--- config.mk ---
export PLATFORM = asap7
export DESIGN_NAME = reflex_judge
export DESIGN_NICKNAME = d
export VERILOG_FILES = /design/src/rtl/reflex_judge.sv
export SDC_FILE = /design/constraint.sdc
export NUM_CORES = 1
export LEC_CHECK = 0
export BUFFER_PORTS_ARGS = -buffer_cell BUFx2_ASAP7_75t_R
export CORE_MARGIN = 1
export CORE_UTILIZATION = 50
export CORNER = TC
export CTS_BUF_LIST = BUFx8_ASAP7_75t_R
export DETAILED_ROUTE_END_ITERATION = 12
export PLACE_DENSITY = 0.8
export SYNTH_ARGS = -nofsm -noshare
export SYNTH_HDL_FRONTEND = slang
export SYNTH_SLANG_ARGS = --single-unit
--- constraint.sdc ---
# times in ps, capacitances in fF
create_clock -name clk -period 425 [get_ports clk]
set_clock_uncertainty 10 [all_clocks]
set_input_delay 42.5 -clock clk [delete_from_list [all_inputs] [get_ports clk]]
set_output_delay 42.5 -clock clk [all_outputs]
set_load 5 [all_outputs]
--- src/rtl/reflex_judge.sv ---
// reflex_judge: per-round hit/wrong/timeout judge with score, saturating wrong count and game_over.
// Define EARLY_PRESS_PENALTY_EN to count key rises while ARMED (no target yet) as wrong events.
module reflex_judge #(
  parameter int WINDOW_MS   = 500,
  parameter int COOLDOWN_MS = 100,
  parameter int MAX_WRONG   = 7
) (
  input  logic       clk,
  input  logic       rst_n,
  input  logic       tick,
  input  logic       start,
  input  logic       target_valid,
  input  logic [2:0] target_lane,
  output logic       target_ready,
  input  logic [7:0] key,
  output logic       hit_pulse,
  output logic       wrong_pulse,
  output logic [7:0] wrong_code,
  output logic [9:0] reaction_ms,
  output logic [7:0] score,
  output logic [2:0] wrong_cnt,
  output logic       game_over,
  output logic       busy
);
`ifdef EARLY_PRESS_PENALTY_EN
  localparam bit EARLY = 1'b1;
`else
  localparam bit EARLY = 1'b0;
`endif
  localparam logic [2:0] MAXW = 3'(MAX_WRONG);
  localparam logic [9:0] WIN_LAST = 10'(WINDOW_MS - 1);
  localparam logic [9:0] CD = 10'(COOLDOWN_MS);
  typedef enum logic [1:0] {IDLE, ARMED, WINDOW, COOLDOWN} state_t;
  state_t state_q, state_d;
  logic [7:0] key_q, rise, tgt_q, tgt_d, score_q, score_d, wrong_code_q, wrong_code_d;
  logic [9:0] timer_q, timer_d, reaction_q, reaction_d;
  logic [2:0] wrong_cnt_q, wrong_cnt_d, wrong_sat;
  logic hit_q, hit_d, wrong_q, wrong_d;
  assign rise = key & ~key_q;
  assign wrong_sat = (wrong_cnt_q == MAXW) ? wrong_cnt_q : wrong_cnt_q + 3'd1;
  assign game_over = wrong_cnt_q == MAXW;
  assign target_ready = (state_q == ARMED) && !game_over;
  assign busy = (state_q == WINDOW) || (state_q == COOLDOWN);
  assign hit_pulse = hit_q;
  assign wrong_pulse = wrong_q;
  assign wrong_code = wrong_code_q;
  assign reaction_ms = reaction_q;
  assign score = score_q;
  assign wrong_cnt = wrong_cnt_q;
  always_comb begin
    state_d = state_q;
    tgt_d = tgt_q;
    timer_d = timer_q;
    score_d = score_q;
    wrong_code_d = wrong_code_q;
    reaction_d = reaction_q;
    wrong_cnt_d = wrong_cnt_q;
    hit_d = 1'b0;
    wrong_d = 1'b0;
    if (start) begin
      score_d = '0;
      wrong_cnt_d = '0;
      reaction_d = '0;
      wrong_code_d = '0;
      state_d = ARMED;
    end else begin
      case (state_q)
        IDLE: state_d = IDLE;
        ARMED: begin
          if (EARLY && rise != 8'd0) begin
            wrong_d = 1'b1;
            wrong_code_d = rise;
            wrong_cnt_d = wrong_sat;
          end
          if (target_valid && target_ready) begin
            tgt_d = 8'd1 << target_lane;
            timer_d = '0;
            state_d = WINDOW;
          end
        end
        WINDOW: begin
          // key events take priority over a timeout landing on the same clk
          if (rise == tgt_q) begin
            hit_d = 1'b1;
            score_d = (score_q == 8'hFF) ? score_q : score_q + 8'd1;
            reaction_d = timer_q;
          end else if (rise != 8'd0 || (tick && timer_q == WIN_LAST)) begin
            wrong_d = 1'b1;
            wrong_code_d = rise;
            wrong_cnt_d = wrong_sat;
          end else if (tick) begin
            timer_d = timer_q + 10'd1;
          end
          if (hit_d || wrong_d) begin
            timer_d = '0;
            state_d = COOLDOWN;
          end
        end
        COOLDOWN: begin
          if (timer_q >= CD && key == 8'd0) state_d = game_over ? IDLE : ARMED;
          else if (tick && timer_q < CD) timer_d = timer_q + 10'd1;
        end
      endcase
    end
  end
  always_ff @(posedge clk) begin
    if (!rst_n) begin
      state_q <= IDLE;
      key_q <= '0;
      tgt_q <= '0;
      timer_q <= '0;
      score_q <= '0;
      wrong_code_q <= '0;
      reaction_q <= '0;
      wrong_cnt_q <= '0;
      hit_q <= 1'b0;
      wrong_q <= 1'b0;
    end else begin
      state_q <= state_d;
      key_q <= key;
      tgt_q <= tgt_d;
      timer_q <= timer_d;
      score_q <= score_d;
      wrong_code_q <= wrong_code_d;
      reaction_q <= reaction_d;
      wrong_cnt_q <= wrong_cnt_d;
      hit_q <= hit_d;
      wrong_q <= wrong_d;
    end
  end
endmodule

# Word level (Yosys, flattened, before mapping)
# Index checks and enable logic that the tools add are counted.
[word_totals] reg_bits=59 inputBits=16 word_cells=87
[op_classes] add_sub_neg=3 order_cmp=2 eq_ne=18 shift=1 muxes=21 bitwise=8 reduce_logical=23
[op_table] op="10-bit 2-to-1 mux" n=7
[op_table] op="10-bit one-hot mux with 3 select lines" n=1
[op_table] op="3-bit by 2-bit != test with 1-bit output (second input constant)" n=6
[op_table] op="3-bit AND reduction" n=5
[op_table] op="10-bit by 1-bit adder with 10-bit output (second input constant)" n=1
[op_table] op="10-bit by 9-bit equality test with 1-bit output (second input constant)" n=1
[op_table] op="10-bit by 7-bit >= comparator with 1-bit output (second input constant)" n=1
[op_table] op="10-bit by 7-bit < comparator with 1-bit output (second input constant)" n=1
[op_table] op="1-bit 2-to-1 mux" n=9
[op_table] op="8-bit by 1-bit adder with 8-bit output (second input constant)" n=1
[op_table] op="8-bit AND" n=1
[op_table] op="8-bit equality test" n=1
[op_table] op="8-bit equality test (second input constant)" n=1
[op_table] op="8-bit zero test" n=1
[op_table] op="2-bit by 1-bit != test with 1-bit output (second input constant)" n=4
[op_table] op="8-bit NOT" n=1
[op_table] op="2-bit one-hot mux with 4 select lines" n=1
[op_table] op="8-bit AND reduction" n=1
[op_table] op="8-bit nonzero test" n=1
[op_table] op="1-bit by 3-bit << shifter with 8-bit output (first input constant)" n=1
[op_table] op="2-bit 2-to-1 mux" n=3
[op_table] op="1-bit NOT" n=6
[op_table] op="1-bit logical AND" n=5
[op_table] op="2-bit equality test (second input constant)" n=2
[op_table] op="12 further kinds" n=14

# Logic depth before layout (Yosys ltp)
# Gate-level depths: netlist (run 1).
[depth] ltp_word=12 depth_mapped=8 ltp_nobuf=6

# Worst setup path before layout (run 1)
# Ideal clock, no wire load.
[synth_timing] path_type="register to register" startpoint="reg key_q[6]" endpoint="reg timer_q[1]" setup_ps=20.3 arrival_time_ps=283.5 required_time_ps=394.7 path_slack_ps=111.3 stages_incl_launch_ff=8 period_less_slack_ps=313.7 path_cell_list="DFFHQNx1 > AND2x2 > OR4x1 > NOR2x2 > AND4x2 > BUFx6f > OA221x2 > AO221x2"
[synth_between] elab_chain_cells=11
[synth_lines] element="from (decl)" line_no="35" source="logic [7:0] key_q, rise, tgt_q, tgt_d, score_q, score_d, wrong_code_q, wrong_code_d;"
[synth_lines] element="from (signal assigned)" line_no="120" source="key_q <= key;"
[synth_lines] element="8-bit NOT (*)" line_no="39" source="assign rise = key & ~key_q;"
[synth_lines] element="8-bit AND (*)" line_no="39"
[synth_lines] element="8-bit nonzero test" line_no="87" source="end else if (rise != 8'd0 || (tick && timer_q == WIN_LAST)) begin"
[synth_lines] element="1-bit logical OR" line_no="87"
[synth_lines] element="1-bit 2-to-1 mux" line_no="87"
[synth_lines] element="1-bit 2-to-1 mux" line_no="83" source="if (rise == tgt_q) begin"
[synth_lines] element="1-bit 2-to-1 mux" line_no="67" source="case (state_q)"
[synth_lines] element="1-bit 2-to-1 mux" line_no="60" source="if (start) begin"
[synth_lines] element="1-bit logical OR" line_no="94" source="if (hit_d || wrong_d) begin"
[synth_lines] element="3-bit by 2-bit != test with 1-bit output (no source line) or 10-bit 2-to-1 mux (tied branches)"
[synth_lines] element="8-bit AND reduction (no source line) or 10-bit one-hot mux with 3 select lines (tied branches)"
[synth_lines] element="to (signal assigned)" line_no="122" source="timer_q <= timer_d;"
[synth_lines] element="to (decl)" line_no="36" source="logic [9:0] timer_q, timer_d, reaction_q, reaction_d;"
# Mark *: on every way between the ends. The rest lies on a longest branch, timed or not. The select of a mux whose other input is x is not followed.
# A chain may end at the register's enable or synchronous reset.

# Worst setup path after layout (run 1)
[layout_timing] startpoint="reg state_q[1]" endpoint="reg score_q[4] (netlist: score[4])"
[layout_between] elab_chain_cells=2
[layout_lines] element="from (decl)" line_no="34" source="state_t state_q, state_d;"
[layout_lines] element="from (signal assigned)" line_no="119" source="state_q <= state_d;"
[layout_lines] element="2-bit equality test" line_no="67"
[layout_lines] element="3-bit AND reduction (no source line)"
[layout_lines] element="to (signal assigned)" line_no="123" source="score_q <= score_d;"
[layout_lines] element="to (decl)" line_no="35"
# Every way passes these cells.

==> results of run 1 <==
layer usage:
layer	vias up	routed length [um]	GRT usage (%)
M7	-	0	0
M1	1403	-	-
M3	205	401	15.2
M5	0	28	2.63
M6	0	0	0
M4	31	93	2.93
M2	1818	346	18.2
cells in the final DEF, fill, tap and decap left out, types with 2 or more instances in the layout:
master	instances
OR4x1	12
OA21x2	15
OR5x1	2
OA211x2	24
AOI21x1	11
OR4x2	2
DFFHQNx1	59
AO21x1	10
AND2x2	34
AND3x1	23
NOR2x1	11
BUFx2	49
AND4x2	2
INVx2	2
XNOR2x2	2
AO211x2	2
BUFx8	10
INVx1	56
NAND3x1	9
AND4x1	17
AND5x1	3
AO221x2	8
OR2x2	19
OAI21x1	4
NAND2x1	14
OR3x1	12
INVx3	3
cells by family (layout without fill, tap and decap cells):
group	count (synthesis)	in the layout	share of synthesized area [%]
AO/OA/AOI/OAI	81	81	21.3
AND/OR/NAND/NOR	161	161	33.1
flip-flops	59	59	36.7
XOR/XNOR	2	2	0.685
buffers and inverters	72	121	8.28
registers in the layout, indices dropped and copies added (netlist names), 2 cells and up:
| signal | flops |
|---|---|
| reaction_ms | 10 |
| timer_q | 10 |
| key_q | 8 |
| score | 8 |
| tgt_q | 8 |
| wrong_code | 8 |
| wrong_cnt | 3 |
| state_q | 2 |
final timing paths:
kind	end	slack (ps)	cells past startpoint	start
setup / recovery	score[4]	83	6	state_q[1]
hold / removal	key_q[2]	13	2	key[2]
setup reg to reg	score[4]	83	6	state_q[1]
hold reg to reg	score[7]	47	1	score[7]
area by class of cell:
| type | count | area [um^2] |
|---|---|---|
| Tap cell | 70 | 2.04 |
| Inverter | 55 | 2.41 |
| Clock inverter | 6 | 0.379 |
| Sequential cell | 59 | 17.2 |
| Multi-Input combinational cell | 244 | 25.8 |
| Clock buffer | 10 | 1.75 |
| Timing Repair Buffer | 50 | 3.66 |
| Fill cell | 465 | 37.6 |
power by group through the flow:
stage	Combinational [mW]	Clock (mW)	Sequential, mW
floorplan	0.0255	0	0.175
global placement	0.0314	0	0.176
detailed placement	0.0314	0	0.176
CTS	0.0315	0.149	0.171
global route	0.0330	0.154	0.171
finish	0.0316	0.148	0.171
metrics by stage:
step           cells  util, %  power, mW  setup slack, ps  cell area (um^2)
3_5_place_dp     478     56.2      0.207             87.3              51.1
6_report         494     58.6      0.351             83.0              53.2
4_1_cts          494     58.6      0.351             85.9              53.2
2_1_floorplan    375        -      0.201              111              46.8
3_3_place_gp     478     56.2      0.207             90.9              51.1
5_1_grt          494     58.6      0.358             74.2              53.2
critical path, delay by kind of cell (launching register included):
kind,cells,cell delay (ps)
buf+inv,1,28
simple gates,4,182
flops,1,76
xor+xnor,1,38
==> flow_metrics.env, run 1 <==
export IMPL_clock_root_buffer="BUFx8"
export IMPL_ys_warn_count=1
export IMPL_maxSlewViolCount=0
export IMPL_clockBufferDepth=2
export IMPL_hpwl_um=660
export IMPL_layout_min_cycle_time_ps=342
export IMPL_ios=50
export IMPL_finalHoldViolations=0
export IMPL_grt_max_degree=41
export IMPL_wl_per_cell_um=1.76
export IMPL_swShare_pct=24.4
export IMPL_endpoint_kind="flip-flop"
export IMPL_grt_pass1_wl_um=1430
export IMPL_grt_pass1_vias=3188
export IMPL_grt_usage_pct=7.96
export IMPL_insertion_delay_ps=52
export IMPL_cp_required_ps=462
export IMPL_relSlewSlack_pct=57.0
export IMPL_cts_tree="built"
export IMPL_synth_ff_type="DFFHQNx1"
export IMPL_run_status="complete, no violations"
export IMPL_drive_gt1_share_pct=41.7
export IMPL_power_share_sequential_pct=48.8
export IMPL_synth_top_cell_area_share_pct=36.7
export IMPL_p_switching_mw=0.0854
export IMPL_synth_ff_latch_count=59
export IMPL_avgSynthCellArea_um2=0.125
export IMPL_peakVddDrop_uv=2280
export IMPL_placementRows=35
export IMPL_min_path_type="in -> reg"
export IMPL_num_vias=3457
export IMPL_routed_wl_um=870
export IMPL_fin_crit_sh_pct=80.5
export IMPL_htree_levels=3
export IMPL_final_setup_viol_count=0
export IMPL_worstPathCellList="INVx1 -> AND2x2 -> AND5x1 -> AND4x1 -> XNOR2x2 -> AND2x2"
export IMPL_rsz0062_at_grt="no"
export IMPL_p_clk_share_pct=42.2
export IMPL_nNetsFinal=435
export IMPL_powerDensity_mw_per_mm2=6590
export IMPL_p_comb_share_pct=9.0
export IMPL_p_leak_nw=50.2
export IMPL_whs_ps=12.7
export IMPL_path_class="reg -> reg"
export IMPL_setup_tns_ps=0
export IMPL_dieArea_um2=136
export IMPL_synth_area_leaders="DFFHQNx1, AND2x2, OA211x2, INVx1, AND3x1"
export IMPL_die_h_um=11.7
export IMPL_cap_violations=0
export IMPL_synth_nets=391
export IMPL_syn_inst=375
export IMPL_drc_errors=0
export IMPL_dr_pass1_iters=4
export IMPL_hold_buffers=0
export IMPL_synth_commonest_cells="DFFHQNx1, INVx1, AND2x2"
export IMPL_area_growth_syn_to_layout_pct=13.6
export IMPL_drt_iter0_drc=104
export IMPL_postCtsSetupBuffers=0
export IMPL_vias_per_cell=7.00
export IMPL_fp_dieW_um=11.7
export IMPL_initial_core_util_pct=51.6
export IMPL_core_um2=90.8
export IMPL_yosysSeqAreaShare_pct=36.7
export IMPL_clk_pin_slew_worst_paths_ps=15
export IMPL_n_antenna_cell=0
export IMPL_yosys_area_top_type="DFFHQNx1"
export IMPL_async_flop_share_pct=0
export IMPL_cts_sinks=59
export IMPL_critPathSlowestCell="DFFHQNx1"
export IMPL_worst_pin_slew_ps=138
export IMPL_io_buffers=49
export IMPL_cp_arrival_ps=379
export IMPL_yosysUniqueCellTypes=34
export IMPL_place_gp_congestion=0.551
export IMPL_critPathMostFrequentCell="AND2x2"
export IMPL_cts_resized=0
export IMPL_max_stage_delay_ps=76
export IMPL_ant_nets=0
export IMPL_cp_max_fo=14
export IMPL_max_freq_ghz=2.92
export IMPL_worstSetupStartpointType="flip-flop"
export IMPL_p_int_mw=0.265
export IMPL_syn_area_um2=46.8
export IMPL_numCtsBuffers=9
export IMPL_yosysMostFrequentCell="DFFHQNx1"
export IMPL_overflow=0
No activity file was read; power rests on OpenSTA's default activity.
==> inputs of run 2 (changes only) <==
--- a/config.mk
+++ b/config.mk
@@ -5,6 +5,7 @@
 export SDC_FILE = /design/constraint.sdc
 export NUM_CORES = 1
 export LEC_CHECK = 0
+export ABC_AREA = 1
 export BUFFER_PORTS_ARGS = -buffer_cell BUFx2_ASAP7_75t_R
 export CORE_MARGIN = 1
 export CORE_UTILIZATION = 50
==> constraint.sdc (replaced) <==
# times in ps, capacitances in fF
create_clock -name clk -period 321 [get_ports clk]
set_clock_uncertainty 10 [all_clocks]
set_input_delay 32.1 -clock clk [delete_from_list [all_inputs] [get_ports clk]]
set_output_delay 32.1 -clock clk [all_outputs]
set_load 5 [all_outputs]
==> run 2 against run 1 <==
Effect of this change: sequential power grew 33%; hold slack worse by 10 ps; synthesized cell count is 9.3% higher; clock power increased by 21%; fmax grew 12%; critical endpoint is now wrong_cnt[2]; largest power group unchanged.
==> flow_metrics.env, run 2 <==
export IMPL_path_class="reg -> reg"
export IMPL_nNetsFinal=495
export IMPL_finalHoldViolations=0
export IMPL_p_comb_share_pct=14.0
export IMPL_peakVddDrop_uv=2890
export IMPL_m4WireLength_um=60
export IMPL_wl_m3_um=415
export IMPL_core_um2=100
export IMPL_routed_wl_um=845
export IMPL_synth_nets=426
export IMPL_insertion_delay_ps=51
export IMPL_io_buffers=49
export IMPL_htree_levels=3
export IMPL_drc_errors=0
export IMPL_numCtsBuffers=9
export IMPL_power_share_sequential_pct=48.2
export IMPL_n_antenna_cell=0
export IMPL_r2r_worst_path_cells=10
export IMPL_final_common_cell="INVx1"
export IMPL_die_h_um=12.1
export IMPL_min_path_type="in -> reg"
export IMPL_rsz0062_at_grt="no"
export IMPL_wl_per_cell_um=1.53
export IMPL_wirelength_m2_um=341
export IMPL_cap_violations=0
export IMPL_p_leak_nw=53.6
export IMPL_cts_tree="built"
export IMPL_final_setup_viol_count=0
export IMPL_rr_startpoint="key_q[7]"
export IMPL_grt_pass1_wl_um=1450
export IMPL_place_gp_congestion=0.531
export IMPL_grt_usage_pct=7.47
export IMPL_avgSynthCellArea_um2=0.124
export IMPL_n_fill_cell=501
export IMPL_worstSetupStartpointType="flip-flop"
export IMPL_syn_inst=410
export IMPL_yosysUniqueCellTypes=27
export IMPL_cp_arrival_ps=330
export IMPL_layout_common_cells="INVx1, NAND2x1, DFFHQNx1"
export IMPL_run_status="complete, no violations"
export IMPL_crit_end="wrong_cnt[2]"
export IMPL_relSlewSlack_pct=63.5
export IMPL_cp_depth=10
export IMPL_hpwl_um=676
export IMPL_yosysSeqAreaShare_pct=33.8
export IMPL_maxSlewViolCount=0
export IMPL_powerDensity_mw_per_mm2=8030
export IMPL_critPathLaunch="key_q[7]"
export IMPL_placementRows=37
export IMPL_syn_area_um2=50.9
export IMPL_synth_area_leaders="DFFHQNx1, NAND2x1, AOI21x1, XOR2x2, NOR2x1"
export IMPL_synth_commonest_cells="INVx1, NAND2x1, DFFHQNx1"
export IMPL_drive_gt1_share_pct=34.2
export IMPL_instances_no_fill=553
export IMPL_dieArea_um2=146
export IMPL_ant_nets=0
export IMPL_p_switching_mw=0.115
export IMPL_setup_tns_ps=0
export IMPL_dr_pass1_iters=3
export IMPL_layout_min_cycle_time_ps=305
export IMPL_vias_per_cell=6.00
export IMPL_grt_pass1_vias=3323
export IMPL_r2r_end="wrong_cnt[2]"
export IMPL_num_vias=3316
export IMPL_cts_sinks=59
export IMPL_critPathSlowestCell="DFFHQNx1"
export IMPL_r2r_slack_ps=16
export IMPL_clock_root_buffer="BUFx8"
export IMPL_synth_ff_type="DFFHQNx1"
export IMPL_async_flop_share_pct=0
export IMPL_dpl_cell_count=533
export IMPL_p_clk_share_pct=37.8
export IMPL_path_buf_inv=1
export IMPL_area_growth_syn_to_layout_pct=16.1
export IMPL_clk_pin_slew_worst_paths_ps=13
export IMPL_ys_warn_count=1
export IMPL_yosys_area_top_type="DFFHQNx1"
export IMPL_ios=50
export IMPL_drt_iter0_drc=37
export IMPL_critPathMostFrequentCell="NAND2x1"
export IMPL_grt_max_degree=19
export IMPL_endpoint_kind="flip-flop"
export IMPL_max_freq_ghz=3.28
export IMPL_synth_top_cell_area_share_pct=33.8
export IMPL_synth_ff_latch_count=59
export IMPL_worst_pin_slew_ps=117
export IMPL_fin_util_pct=58.8
export IMPL_cp_max_fo=6
export IMPL_swShare_pct=24.3
export IMPL_max_stage_delay_ps=63
export IMPL_cp_required_ps=346
export IMPL_fin_crit_sh_pct=95.1
export IMPL_overflow=0
export IMPL_fp_dieW_um=12.1
export IMPL_clockBufferDepth=2
export IMPL_crit_family="simple AND/OR/NAND/NOR gates"
export IMPL_p_int_mw=0.358
export IMPL_worstPathCellList="NAND2x2 -> XOR2x2 -> NAND2x1 -> NOR2x1 -> NAND2x1 -> NAND2x1 -> BUFx3 -> NOR2x1 -> NAND2x1 -> AOI21x1"
export IMPL_initial_core_util_pct=50.7
export IMPL_yosysMostFrequentCell="INVx1"
==> run 2: how the worst min path moves through the flow <==
| stage | cells after the start | to | from | slack [ps] |
|---|---|---|---|---|
| after CTS | 2 | key_q[4] | key[4] | 0.4 |
| after global placement | 1 | score[7] | score[7] | 44 |
| after global routing | 2 | key_q[5] | key[5] | 0.7 |
| after floorplan | 2 | state_q[0] | start | 27 |
| after detailed placement | 1 | score[7] | score[7] | 44 |
| final | 2 | key_q[5] | key[5] | 2 |
==> run 2: kinds of logic after synthesis <==
| group | count (synthesis) | synth area share [%] |
|---|---|---|
| AOI/OAI and AO/OA | 88 | 19.0 |
| xor gates and xnor gates | 31 | 10.0 |
| buffers and inverters | 82 | 8.63 |
| DFF | 59 | 33.8 |
| and+or+nand+nor | 150 | 28.5 |
==> run 2: repair_timing <==
action	4_1_cts	5_1_grt
setup endpoints to repair	0	11
setup buffers	0	1
endpoints found under the hold margin	5	3
hold buffers	5	3
resized for setup	0	1
==> run 2: power groups by stage <==
| stage | Clock [mW] | Combinational [mW] | Sequential, mW |
|---|---|---|---|
| floorplan | 0 | 0.0514 | 0.234 |
| global placement | 0 | 0.0634 | 0.234 |
| detailed placement | 0 | 0.0641 | 0.234 |
| CTS | 0.181 | 0.0652 | 0.228 |
| global route | 0.188 | 0.0694 | 0.229 |
| finish | 0.179 | 0.0663 | 0.228 |
==> run 2: layout make-up <==
type | count | area, um^2 | share of cell area (%)
Multi-Input combinational cell | 269 | 29.3 | 49.6
Sequential cell | 59 | 17.2 | 29.2
Timing Repair Buffer | 72 | 5.53 | 9.36
Inverter | 68 | 3.06 | 5.19
Tap cell | 74 | 2.16 | 3.66
Clock buffer | 10 | 1.75 | 2.96
Clock inverter | 1 | 0.0583 | 0.0988
==> run 2: stage by stage <==
step | power [mW] | setup slack, ps | area [um^2] | hold WS, ps
after floorplan | 0.286 | 19.8 | 50.9 | 27.2
after global placement | 0.298 | 5.49 | 56.5 | 43.6
after detailed placement | 0.299 | -1.41 | 56.5 | 44.2
after CTS | 0.475 | 2.00 | 58.6 | 0.407
after global routing | 0.486 | 2.33 | 59.0 | 0.661
final | 0.474 | 15.9 | 59.0 | 2.35
==> run 2: routing by layer <==
metal / vias up / GRT usage [%] / part of all wire (%)
M6: 0 / 0 / 0
M2: 1766 / 16.2 / 40
M1: 1397 / - / -
M4: 35 / 2.70 / 7.1
M7: - / 0 / 0
M3: 118 / 15.1 / 49
M5: 0 / 2.46 / 3.2
==> run 2: worst register-to-register path: stages (launching register included) <==
cell      delay, ps
DFFHQNx1         63
NAND2x2          30
XOR2x2           34
NAND2x1          12
NOR2x1           13
NAND2x1          24
NAND2x1          29
BUFx3            32
NOR2x1           17
NAND2x1          13
AOI21x1          12
==> inputs of run 3 (changes only) <==
--- a/config.mk
+++ b/config.mk
@@ -8,11 +8,11 @@
 export ABC_AREA = 1
 export BUFFER_PORTS_ARGS = -buffer_cell BUFx2_ASAP7_75t_R
 export CORE_MARGIN = 1
-export CORE_UTILIZATION = 50
+export CORE_UTILIZATION = 55
 export CORNER = TC
 export CTS_BUF_LIST = BUFx8_ASAP7_75t_R
 export DETAILED_ROUTE_END_ITERATION = 12
-export PLACE_DENSITY = 0.8
+export PLACE_DENSITY = 0.86
 export SYNTH_ARGS = -nofsm -noshare
 export SYNTH_HDL_FRONTEND = slang
 export SYNTH_SLANG_ARGS = --single-unit
==> run 3 against run 2 <==
Effect of this change: critical path depth decreased by 1; core utilization increased by 6.5 points; sequential power about the same.
==> flow_metrics.env, run 3 (synthesis results as in run 2) <==
export IMPL_run_status="complete, no violations"
export IMPL_worstPathCellList="NAND2x2 -> XOR2x1 -> NOR2x1 -> NAND2x1 -> NOR2x2 -> NAND2x2 -> NOR2x2 -> AND2x2 -> NOR2x2"
export IMPL_area_growth_syn_to_layout_pct=16.0
export IMPL_m4WireLength_um=73
export IMPL_worst_pin_slew_ps=128
export IMPL_cp_required_ps=351
export IMPL_overflow=0
export IMPL_min_path_type="in -> reg"
export IMPL_worstSetupStartpointType="flip-flop"
export IMPL_power_share_sequential_pct=46.8
export IMPL_setup_tns_ps=0
export IMPL_clock_root_buffer="BUFx8"
export IMPL_nNetsFinal=492
export IMPL_path_buf_inv=0
export IMPL_layout_common_cells="INVx1, NAND2x1, DFFHQNx1"
export IMPL_rr_startpoint="key_q[7]"
export IMPL_finalHoldViolations=0
export IMPL_io_buffers=49
export IMPL_min_path_cells=2
export IMPL_dieArea_um2=135
export IMPL_postCtsSetupBuffers=0
export IMPL_p_comb_share_pct=13.6
export IMPL_wl_per_cell_um=1.56
export IMPL_holdPathEnd="key_q[4]"
export IMPL_cap_violations=0
export IMPL_cp_max_fo=8
export IMPL_fin_crit_sh_pct=94.8
export IMPL_critPathLaunch="key_q[7]"
export IMPL_critPathMostFrequentCell="NOR2x2"
export IMPL_critPathSlowestCell="DFFHQNx1"
export IMPL_powerDensity_mw_per_mm2=8250
export IMPL_final_setup_viol_count=0
export IMPL_max_stage_delay_ps=63
export IMPL_routed_wl_um=859
export IMPL_cts_tree="built"
export IMPL_r2r_worst_path_cells=9
export IMPL_wirelength_m2_um=326
export IMPL_endpoint_kind="flip-flop"
export IMPL_drc_errors=0
export IMPL_layout_min_cycle_time_ps=304
export IMPL_drt_iter0_drc=75
export IMPL_ios=50
export IMPL_p_int_mw=0.355
export IMPL_p_total_mw=0.487
export IMPL_r2r_end="score[0]"
export IMPL_fp_dieW_um=11.6
export IMPL_num_vias=3354
export IMPL_p_switching_mw=0.132
export IMPL_rsz0062_at_grt="no"
export IMPL_vias_per_cell=6.09
export IMPL_relSlewSlack_pct=60.1
export IMPL_final_common_cell="INVx1"
export IMPL_drive_gt1_share_pct=34.5
export IMPL_r2r_slack_ps=17
export IMPL_insertion_delay_ps=53
export IMPL_ant_nets=0
export IMPL_htree_levels=3
export IMPL_die_h_um=11.6
export IMPL_grt_usage_pct=8.35
export IMPL_grt_pass1_vias=3271
export IMPL_max_freq_ghz=3.29
export IMPL_grt_pass1_wl_um=1470
export IMPL_min_from="key[4]"
export IMPL_p_leak_nw=53.5
export IMPL_clk_pin_slew_worst_paths_ps=15
export IMPL_cts_sinks=59
export IMPL_maxSlewViolCount=0
export IMPL_n_antenna_cell=0
export IMPL_wl_m3_um=427
export IMPL_crit_family="simple AND/OR/NAND/NOR gates"
export IMPL_swShare_pct=27.1
export IMPL_core_um2=90.3
export IMPL_path_class="reg -> reg"
export IMPL_numCtsBuffers=9
export IMPL_placementRows=35
export IMPL_hpwl_um=695
export IMPL_cp_arrival_ps=334
export IMPL_p_clk_share_pct=39.6
export IMPL_peakVddDrop_uv=2760
export IMPL_initial_core_util_pct=56.3
export IMPL_dr_pass1_iters=4
export IMPL_grt_max_degree=19
export IMPL_place_gp_congestion=0.560
export IMPL_clockBufferDepth=2
==> run 3: worst reg2reg max path, stage delays in order (launching register included) <==
cell and delay, ps:
DFFHQNx1 63, NAND2x2 29, XOR2x1 28, NOR2x1 15
NAND2x1 21, NOR2x2 18, NAND2x2 30, NOR2x2 35
AND2x2 33, NOR2x2 10
==> run 3: timing repair <==
action,CTS,global route
gates resized for setup,0,0
hold buffers,8,0
hold endpoints to repair,8,0
==> run 3: final cells by class <==
cell class                      instances  area, um^2
Sequential cell                        59        17.2
Fill cell                             442        31.3
Multi-Input combinational cell        269        29.3
Tap cell                               70        2.04
Timing Repair Buffer                   69        5.32
Inverter                               68        3.05
Clock inverter                          7       0.525
Clock buffer                            9        1.57
==> run 3: worst max-delay path by stage <==
stage / to / slack, ps / depth (start not counted)
after global routing: score[0] / 7 / 9
after CTS: timer_q[3] / 17 / 9
after detailed placement: timer_q[3] / 16 / 9
final: score[0] / 17 / 9
after global placement: tgt_q[4] / 21 / 6
after floorplan: timer_q[0] / 20 / 10
==> run 3: metal layers <==
metal	part of all wire (%)	GRT usage (%)	up-vias
M7	0	0	-
M6	0	0	0
M5	3.7	3.03	0
M4	8.5	2.42	33
M3	50	17.2	156
M2	38	18.0	1767
M1	-	-	1398
==> run 3: metrics by stage <==
stage                     hold slack, ps  utilization, %  area [um^2]  setup WS [ps]  std cells
after floorplan                     27.2               -         50.9           19.8        410
after global placement              43.5            62.3         56.3           20.7        527
after detailed placement            43.8            62.3         56.3           16.1        527
after CTS                          0.465            65.3         59.0           17.1        551
after global routing               0.275            65.3         59.0           6.90        551
final                               1.08            65.3         59.0           16.7        551
==> run 3: power by group through the flow <==
stage / Sequential (mW) / Clock (mW) / Combinational [mW]
2_1_floorplan: 0.234 / 0 / 0.0514
3_3_place_gp: 0.234 / 0 / 0.0634
3_5_place_dp: 0.235 / 0 / 0.0644
4_1_cts: 0.228 / 0.194 / 0.0663
5_1_grt: 0.228 / 0.202 / 0.0692
6_report: 0.228 / 0.193 / 0.0660
